[src/rtl/sl_pkg.sv]
// -----------------------------------------------------------------------------
// sl_pkg
// Shared definitions for the SL (two-wire, return-to-high) transmitter.
//   sl_state_t  : transmitter FSM state encoding (IDLE, LOAD, SEND, GAP)
//   SL_IDLE_LVL : level both SL lines rest at when no pulse is driven
//   odd_parity(): parity bit that makes the total count of ones odd
// -----------------------------------------------------------------------------
package sl_pkg;

  typedef enum logic [1:0] {
    ST_IDLE = 2'd0,
    ST_LOAD = 2'd1,
    ST_SEND = 2'd2,
    ST_GAP  = 2'd3
  } sl_state_t;

  localparam logic SL_IDLE_LVL = 1'b1;

  // Returns 1 when data holds an even number of ones, so that data plus the
  // returned bit always carries an odd number of ones. Callers zero-extend
  // their word into the 64-bit argument; zero padding leaves parity unchanged.
  function automatic logic odd_parity(input logic [63:0] data);
    return ~(^data);
  endfunction

endpackage

[src/rtl/sl_bit_timer.sv]
// -----------------------------------------------------------------------------
// sl_bit_timer
// Phase counter for one SL bit slot. Counts 0..BIT_PERIOD-1 while run is high
// and wraps, so consecutive slots (data slots and gap slots) follow each other
// with no dead cycle.
// Ports:
//   clk, rst_n    : clock, asynchronous active-low reset
//   clear         : force the phase back to 0 (has priority over run)
//   run           : advance the phase by one
//   pulse_active  : phase is inside the low part of the slot
//   slot_end      : phase is on the last cycle of the slot
// -----------------------------------------------------------------------------
module sl_bit_timer #(
  parameter int BIT_PERIOD  = 16,
  parameter int PULSE_WIDTH = 8
) (
  input  logic clk,
  input  logic rst_n,
  input  logic clear,
  input  logic run,
  output logic pulse_active,
  output logic slot_end
);

  localparam int PH_W = $clog2(BIT_PERIOD);

  logic [PH_W-1:0] phase_cnt;

  assign slot_end     = (phase_cnt == PH_W'(BIT_PERIOD - 1));
  assign pulse_active = (phase_cnt < PH_W'(PULSE_WIDTH));

  always_ff @(posedge clk or negedge rst_n) begin
    if (!rst_n) begin
      phase_cnt <= '0;
    end else if (clear) begin
      phase_cnt <= '0;
    end else if (run) begin
      phase_cnt <= slot_end ? '0 : phase_cnt + 1'b1;
    end
  end

endmodule

[src/rtl/sl_fifo_tx.sv]
// -----------------------------------------------------------------------------
// sl_fifo_tx
// Read-side consumer of the async FIFO (runs on the FIFO read clock). Pops one
// word at a time and serialises it MSB first onto the SL line pair: a '1' is a
// low pulse on sl1, a '0' is a low pulse on sl0. Each word is followed by
// GAP_BITS idle slots with both lines high.
//
// Build option: define SL_TX_PARITY_EN to append an odd-parity slot after the
// data bits. Without it only the data bits are sent; the LOAD cycle remains so
// the pop-to-first-pulse latency is the same in both builds.
//
// Handshake: fifo_rd_inc is a single-cycle pop strobe, decoded only in IDLE as
// enable & ~fifo_rd_empty. The word on fifo_rd_data is taken on the same clock
// edge the strobe is high; the following LOAD cycle never pops, which gives the
// FIFO's registered empty flag time to settle.
//
// Ports:
//   clk            : clock (FIFO rd_clk)
//   rst_n          : asynchronous active-low reset
//   enable         : allows a new word to start (looked at only in IDLE)
//   fifo_rd_data   : FIFO head word
//   fifo_rd_empty  : FIFO empty flag
//   fifo_rd_inc    : FIFO pop strobe
//   sl0, sl1       : SL lines, idle high, registered
//   busy           : high in LOAD, SEND and GAP
//   state_dbg      : current FSM state (sl_state_t encoding)
// -----------------------------------------------------------------------------
module sl_fifo_tx
  import sl_pkg::*;
#(
  parameter int DATA_SIZE   = 8,
  parameter int BIT_PERIOD  = 16,
  parameter int PULSE_WIDTH = 8,
  parameter int GAP_BITS    = 4
) (
  input  logic                 clk,
  input  logic                 rst_n,
  input  logic                 enable,
  input  logic [DATA_SIZE-1:0] fifo_rd_data,
  input  logic                 fifo_rd_empty,
  output logic                 fifo_rd_inc,
  output logic                 sl0,
  output logic                 sl1,
  output logic                 busy,
  output logic [1:0]           state_dbg
);

`ifdef SL_TX_PARITY_EN
  localparam int NBITS = DATA_SIZE + 1;
`else
  localparam int NBITS = DATA_SIZE;
`endif

  // One counter serves as bit index in SEND and as slot index in GAP.
  localparam int CNT_MAX = (NBITS > GAP_BITS) ? NBITS : GAP_BITS;
  localparam int CNT_W   = $clog2(CNT_MAX + 1);

  sl_state_t        state;
  sl_state_t        state_nxt;
  logic [NBITS-1:0] shift_q;
  logic [CNT_W-1:0] bit_cnt;
  logic             sl0_q;
  logic             sl1_q;
  logic             sl0_nxt;
  logic             sl1_nxt;
  logic             pulse_active;
  logic             slot_end;
  logic             timer_clear;
  logic             timer_run;
  logic             last_slot;
  logic             gap_done;
  logic             cur_bit;

  // rst_n gating keeps the strobe low while reset is held, even though the
  // state register already reads IDLE during reset.
  assign fifo_rd_inc = rst_n & (state == ST_IDLE) & enable & ~fifo_rd_empty;
  assign busy        = (state != ST_IDLE);
  assign state_dbg   = state;
  assign sl0         = sl0_q;
  assign sl1         = sl1_q;

  assign cur_bit     = shift_q[NBITS-1];
  assign timer_clear = (state == ST_LOAD);
  assign timer_run   = (state == ST_SEND) || (state == ST_GAP);
  assign last_slot   = slot_end && (bit_cnt == CNT_W'(NBITS - 1));
  assign gap_done    = slot_end && (bit_cnt == CNT_W'(GAP_BITS - 1));

  sl_bit_timer #(
    .BIT_PERIOD  (BIT_PERIOD),
    .PULSE_WIDTH (PULSE_WIDTH)
  ) u_timer (
    .clk          (clk),
    .rst_n        (rst_n),
    .clear        (timer_clear),
    .run          (timer_run),
    .pulse_active (pulse_active),
    .slot_end     (slot_end)
  );

  always_comb begin
    state_nxt = state;
    case (state)
      ST_IDLE: if (fifo_rd_inc) state_nxt = ST_LOAD;
      ST_LOAD: state_nxt = ST_SEND;
      ST_SEND: if (last_slot) state_nxt = ST_GAP;
      ST_GAP:  if (gap_done) state_nxt = ST_IDLE;
      default: state_nxt = ST_IDLE;
    endcase
  end

  // Line levels are computed one cycle ahead and registered, so the first
  // pulse shows up two edges after the pop edge. Only the line matching the
  // current bit can be driven low, so both lines are never low together.
  always_comb begin
    sl0_nxt = SL_IDLE_LVL;
    sl1_nxt = SL_IDLE_LVL;
    if ((state == ST_SEND) && pulse_active) begin
      if (cur_bit) sl1_nxt = ~SL_IDLE_LVL;
      else         sl0_nxt = ~SL_IDLE_LVL;
    end
  end

  always_ff @(posedge clk or negedge rst_n) begin
    if (!rst_n) begin
      state   <= ST_IDLE;
      shift_q <= '0;
      bit_cnt <= '0;
      sl0_q   <= SL_IDLE_LVL;
      sl1_q   <= SL_IDLE_LVL;
    end else begin
      state <= state_nxt;
      sl0_q <= sl0_nxt;
      sl1_q <= sl1_nxt;
      case (state)
        ST_IDLE: begin
          if (fifo_rd_inc) begin
`ifdef SL_TX_PARITY_EN
            // Data left-justified; the LSB slot is filled with parity in LOAD.
            shift_q <= {fifo_rd_data, 1'b0};
`else
            shift_q <= fifo_rd_data;
`endif
          end
        end
        ST_LOAD: begin
`ifdef SL_TX_PARITY_EN
          shift_q[0] <= odd_parity(64'(shift_q[NBITS-1:1]));
`endif
          bit_cnt <= '0;
        end
        ST_SEND: begin
          if (slot_end) begin
            shift_q <= {shift_q[NBITS-2:0], 1'b0};
            bit_cnt <= last_slot ? '0 : bit_cnt + 1'b1;
          end
        end
        ST_GAP: begin
          if (slot_end) begin
            bit_cnt <= gap_done ? '0 : bit_cnt + 1'b1;
          end
        end
        default: begin
          bit_cnt <= '0;
        end
      endcase
    end
  end

endmodule

[config.mk]
export PLATFORM = ihp-sg13g2
export DESIGN_NAME = sl_fifo_tx
export DESIGN_NICKNAME = d
export VERILOG_FILES = /design/src/rtl/sl_pkg.sv /design/src/rtl/sl_bit_timer.sv /design/src/rtl/sl_fifo_tx.sv
export SDC_FILE = /design/constraint.sdc
export NUM_CORES = 1
export LEC_CHECK = 0
export CORE_MARGIN = 24
export CORE_UTILIZATION = 40
export DETAILED_ROUTE_END_ITERATION = 8
export DONT_BUFFER_PORTS = 1
export PLACE_DENSITY = 0.62
export SYNTH_ARGS = -nofsm -noshare
export SYNTH_HDL_FRONTEND = slang
export SYNTH_SLANG_ARGS = --single-unit
[constraint.sdc]
create_clock -name clk -period 3.3 [get_ports clk]
set_input_delay 0.33 -clock clk [delete_from_list [all_inputs] [get_ports clk]]
set_output_delay 0.33 -clock clk [all_outputs]
set_load 0.1 [all_outputs]
==> flow_metrics.tcl, run 1 <==
set metrics [dict create \
    grt_pass1_vias 710 \
    taps 0 \
    ys_types 20 \
    min_period_over_period_pct 60.9 \
    drc 0 \
    coreArea_mm2 0.00395 \
    initial_utilization_pct 43.2 \
    fill_cells 244 \
    n_antenna_cell 0 \
    r2r_setup_slack_ns 1.29 \
    synthToLayoutAreaGrowth_pct 2.55 \
    setup_viol 0 \
    place_ws_ns 1.29 \
    post-route-min-period_ns 2.01 \
    rr_worst_depth 5 \
    dp.cells 99 \
    outcome "completed" \
    slew_headroom_pct 79.4 \
    hold_violations 0 \
    grt_use_total_pct 3.21 \
    drv_cap 0 \
    vias_per_cell 6.23 \
    slew_violations 0 \
    io_buffers 0 \
    synth.avg_cell_area_um2 17.2 \
    chipHeight_um 113 \
    clock_latency_ns 0.19 \
    synthCells 99 \
    nets 118 \
    cts_resized 0 \
    ir_drop_v 0.00170 \
    wl_metal4_um 7 \
    postCtsHoldBufs 0 \
    grt_overflow 0 \
    critPathLaunchType "flop" \
    rsz0062_at_grt "no" \
    synth-seq-cells 20 \
    synth_nets 111 \
    dr_wl_metal3_um 1280 \
    cp_max_fo 8 \
    post-cts-setup-buffer-count 0 \
    netlist_area_mm2 0.00171 \
    drv_fanout 0 \
    cts_max_path_buffers 2 \
    grt_pass1_wl_um 4290 \
    wirelength_metal2_um 1440 \
    wl_per_cell_um 26.3 \
    ys_seq_area_share_pct 57.5 \
    leakagePower_uw 0.142 \
    cts_inserted_buffers 5 \
    num_vias 648 \
    drtIter0Drc 52 \
    ioPinCount 18 \
    firstDrtPassIters 4 \
    max_freq_ghz 0.498 \
    htree_levels 2 \
    setup_ws_ns 1.29 \
    ys_warn_count 1 \
    routed_wl_um 2730 \
    drive_above_1_share_pct 8.65 \
    hp-class "in2async" \
    antenna_found_initial 0 \
    required_ns 2.97 \
    power-per-cell-area_mw_per_mm2 447 \
    path_clk_slew_ns 0.06 \
    setup_tns_ns 0 \
    crit_type "reg2out" \
    stdcell_count 104 \
    clock-sinks 20 \
    row_count 16 \
    gp_congestion 0.489 \
    ant_nets 0 \
    hpwl_um 2090 \
    die_w_um 113 \
    critical_path_arrival_ns 1.68 \
    worst_pin_slew_ns 0.516 \
    dieArea_mm2 0.0128 \
    utilization_pct 44.3 \
    grt_max_degree 22 \
    cts_tree "built" \
    root_buffer "buf_2" \
    end_kind "output pin" \
    skew_ns 0.00474 \
]
[worst max-delay path, stage by stage (launching register included)]
cell	delay, ns
dfrbpq_1	0.45
nor2_2	0.15
nand4_1	0.35
inv_1	0.54
[metal layers]
| metal | share of wire [%] | GRT usage (%) |
|---|---|---|
| Metal5 | 0 | 0 |
| Metal4 | 0.26 | 0 |
| Metal3 | 47 | 5.43 |
| Metal2 | 53 | 7.65 |
[state kept, by name (all words and copies together), names as in the netlist]
signal and flops:
shift_q 8, sl1 1, u_timer.phase_cnt 4, sl0 1, state_dbg 2, bit_cnt 4
[layout make-up]
cell class                 count  area, um2  area share, %
multi-input combinational     58        606           34.6
inverter                      19        103           5.91
clock buffer                   5       45.4           2.59
timing repair buffer           2       14.5          0.830
sequential                    20        980           56.0
[cell usage in the layout, fill, tap and decap left out, drive strengths merged]
cell	instances
a21o	3
a221oi	7
a22oi	5
and2	2
buf	7
dfrbpq	20
inv	19
mux2	1
nand2	6
nand2b	1
nand3	5
nand3b	1
nand4	3
nor2	14
nor3	3
o21ai	2
xnor2	4
xor2	1
[per-stage QoR]
stage          instance area (um2)  power [uW]  hold slack [ns]
3_5_place_dp                  1700         711            0.249
4_1_cts                       1750         786            0.240
5_1_grt                       1750         822            0.220
2_1_floorplan                 1710         674            0.235
6_report                      1750         782            0.238
3_3_place_gp                  1700         705            0.248
[Yosys cell counts]
cell      number  share of area (%)
a21o_1         3                2.2
a221oi_1       7                6.0
a22oi_1        5                3.2
and2_1         2                1.1
buf_1          1               0.43
buf_2          1               0.53
dfrbpq_1      20                 57
inv_1         19                6.1
mux2_2         1                1.2
nand2_1        6                2.6
nand2b_1       1               0.53
nand3_1        5                2.7
nand3b_1       1               0.74
nand4_1        3                1.9
nor2_1        11                4.7
nor2_2         3                1.9
nor3_1         3                1.6
o21ai_1        2                1.1
xnor2_1        4                3.4
xor2_1         1               0.85
[report_power, final]
group	switching (uW)	internal, uW
Clock	46.6	30.1
Combinational	110	68.2
Sequential	70.0	456
[cell families after synthesis]
logic type	share of synthesized area, %
and+or+nand+nor	17.7
buffers and inverters	7.02
DFF	57.5
AOI/OAI and AO/OA	12.4
xor gates and xnor gates	4.26
muxes	1.17
[final timing paths]
kind | end | from
min in group clk | shift_q[5] | fifo_rd_data[5]
setup / recovery | fifo_rd_inc | state_dbg[0]
max in group asynchronous | bit_cnt[3] | rst_n
hold reg to reg | sl0 | shift_q[7]
setup reg to reg | shift_q[6] | state_dbg[0]
hold / removal | u_timer.phase_cnt[1] | rst_n
(Power assumes the default switching activity.)
==> run 2, diff against run 1 <==
==> constraint.sdc (replaced) <==
create_clock -name clk -period 1.85 [get_ports clk]
set_input_delay 0.185 -clock clk [delete_from_list [all_inputs] [get_ports clk]]
set_output_delay 0.185 -clock clk [all_outputs]
set_load 0.1 [all_outputs]
==> run 2 against run 1 <==
Against the previous run: largest cell class unchanged; combinational power is 110% higher; critical path depth is 2 higher; hold slack worse by 0.15 ns; register-to-register slack worse by 0.73 ns; critical endpoint unchanged; clock skew hardly changed.
==> flow_metrics.tcl, run 2 (synthesis results as in run 1) <==
set metrics [dict create \
    crit_buf_inv 3 \
    hold_violations 0 \
    final_common_cell "dfrbpq_1" \
    num_vias 695 \
    path_delay_family "buffers and inverters" \
    htree_levels 2 \
    path_cells "nor2_2, nand4_1, buf_1, inv_1, buf_2" \
    drv_cap 0 \
    chipHeight_um 113 \
    antenna_found_initial 0 \
    die_w_um 113 \
    combPwrFrac_pct 26.6 \
    synthToLayoutAreaGrowth_pct 4.89 \
    nets 123 \
    crit_type "reg2out" \
    slew_violations 0 \
    cts_inserted_buffers 5 \
    dr_wl_metal3_um 1280 \
    dieArea_mm2 0.0128 \
    skew_ns 0.00484 \
    place_ws_ns 0.587 \
    cts_tree "built" \
    setup_ws_ns 0.493 \
    post-cts-setup-buffer-count 0 \
    critical_path_arrival_ns 1.17 \
    root_buffer "buf_2" \
    ioPinCount 18 \
    p_switching_uw 405 \
    ant_nets 0 \
    vias_per_cell 6.38 \
    grt_overflow 0 \
    drive_above_1_share_pct 10.1 \
    hp-class "in2async" \
    io_buffers 0 \
    cp_max_fo 8 \
    critPathLaunchType "flop" \
    row_count 16 \
    path_clk_slew_ns 0.06 \
    pwr-share-seq_pct 63.5 \
    clock-sinks 20 \
    ir_drop_v 0.0101 \
    top_regs "shift_q x8, bit_cnt x4, u_timer.phase_cnt x4" \
    wirelength_metal2_um 1330 \
    coreArea_mm2 0.00395 \
    n_antenna_cell 0 \
    wl_per_cell_um 24.9 \
    setup_viol 0 \
    max_freq_ghz 0.737 \
    post-route-min-period_ns 1.36 \
    setup_tns_ns 0 \
    power-per-cell-area_mw_per_mm2 782 \
    sw_frac_of_total_pct 29.0 \
    end_kind "output pin" \
    cts_max_path_buffers 2 \
    grt_pass1_wl_um 4180 \
    largest_register "shift_q" \
    drc 0 \
    initial_utilization_pct 43.2 \
    postCtsHoldBufs 0 \
    p_int_uw 994 \
    clock_latency_ns 0.18 \
    clockPowerShare_pct 9.9 \
    drtIter0Drc 63 \
    gp_congestion 0.486 \
    largest_reg_flops 8 \
    routed_wl_um 2710 \
    wl_metal4_um 105 \
    rsz0062_at_grt "no" \
    slew_headroom_pct 81.1 \
    taps 0 \
    worst_pin_slew_ns 0.474 \
    grt_use_total_pct 3.14 \
    hpwl_um 2040 \
    layout_common_cells "dfrbpq_1, inv_1, nor2_1, a221oi_1, buf_2" \
    grt_max_degree 22 \
    drv_fanout 0 \
    cp_slowest_cell "buf_2" \
    leakagePower_uw 0.140 \
    firstDrtPassIters 4 \
    cp_slowest_stage_delay_ns 0.25 \
    outcome "completed" \
    min_period_over_period_pct 73.4 \
    grt_pass1_vias 702 \
    cts_resized 0 \
    required_ns 1.66 \
]
-- run 2: layer usage --
layer,share of wire [%],vias to the layer above,GRT usage [%]
Metal1,-,369,-
Metal2,49,307,7.39
Metal3,47,19,5.40
Metal4,3.9,0,0
Metal5,0,-,0
-- run 2: power by group through the flow --
| stage | Combinational (uW) | Sequential (uW) | Clock [uW] |
|---|---|---|---|
| 2_1_floorplan | 276 | 927 | 0 |
| 3_3_place_gp | 368 | 893 | 0 |
| 3_5_place_dp | 371 | 899 | 0 |
| 4_1_cts | 374 | 889 | 145 |
| 5_1_grt | 413 | 902 | 160 |
| 6_report | 372 | 889 | 139 |
-- run 2: cell type report --
cell class / instances / area [um2]
flip-flops and latches: 20 / 980
fillers: 248 / 2160
multi-input cells: 58 / 606
repair buffers: 7 / 54.4
clock buffers: 5 / 45.4
inverters: 19 / 103
-- run 2: per-stage QoR --
stage,power (uW),util (%),hold WS [ns],area [um2],std cells
after floorplan,1200,-,0.235,1710,99
after global placement,1260,44.2,0.252,1740,104
after detailed placement,1270,44.2,0.253,1740,104
after CTS,1410,45.3,0.0928,1790,109
after global routing,1470,45.3,0.0696,1790,109
final,1400,45.3,0.0924,1790,109
-- run 2: worst reg2reg max path: stages, from the launching register on --
cell,delay [ns]
dfrbpq_1,0.25
nand4_1,0.31
nor3_1,0.27
mux2_2,0.23
a21o_1,0.12
-- run 2: final timing paths --
kind                                            from            to  slack (ns)  cells after the start
max in group asynchronous                      rst_n    bit_cnt[3]        1.73                      0
worst max register to register  u_timer.phase_cnt[0]  state_dbg[0]        0.56                      4
min in group clk                     fifo_rd_data[7]    shift_q[7]        0.12                      2
worst max-delay path                    state_dbg[1]   fifo_rd_inc        0.49                      5
worst min-delay path                           rst_n    shift_q[0]        0.09                      0
worst min register to register            shift_q[7]           sl0        0.26                      1
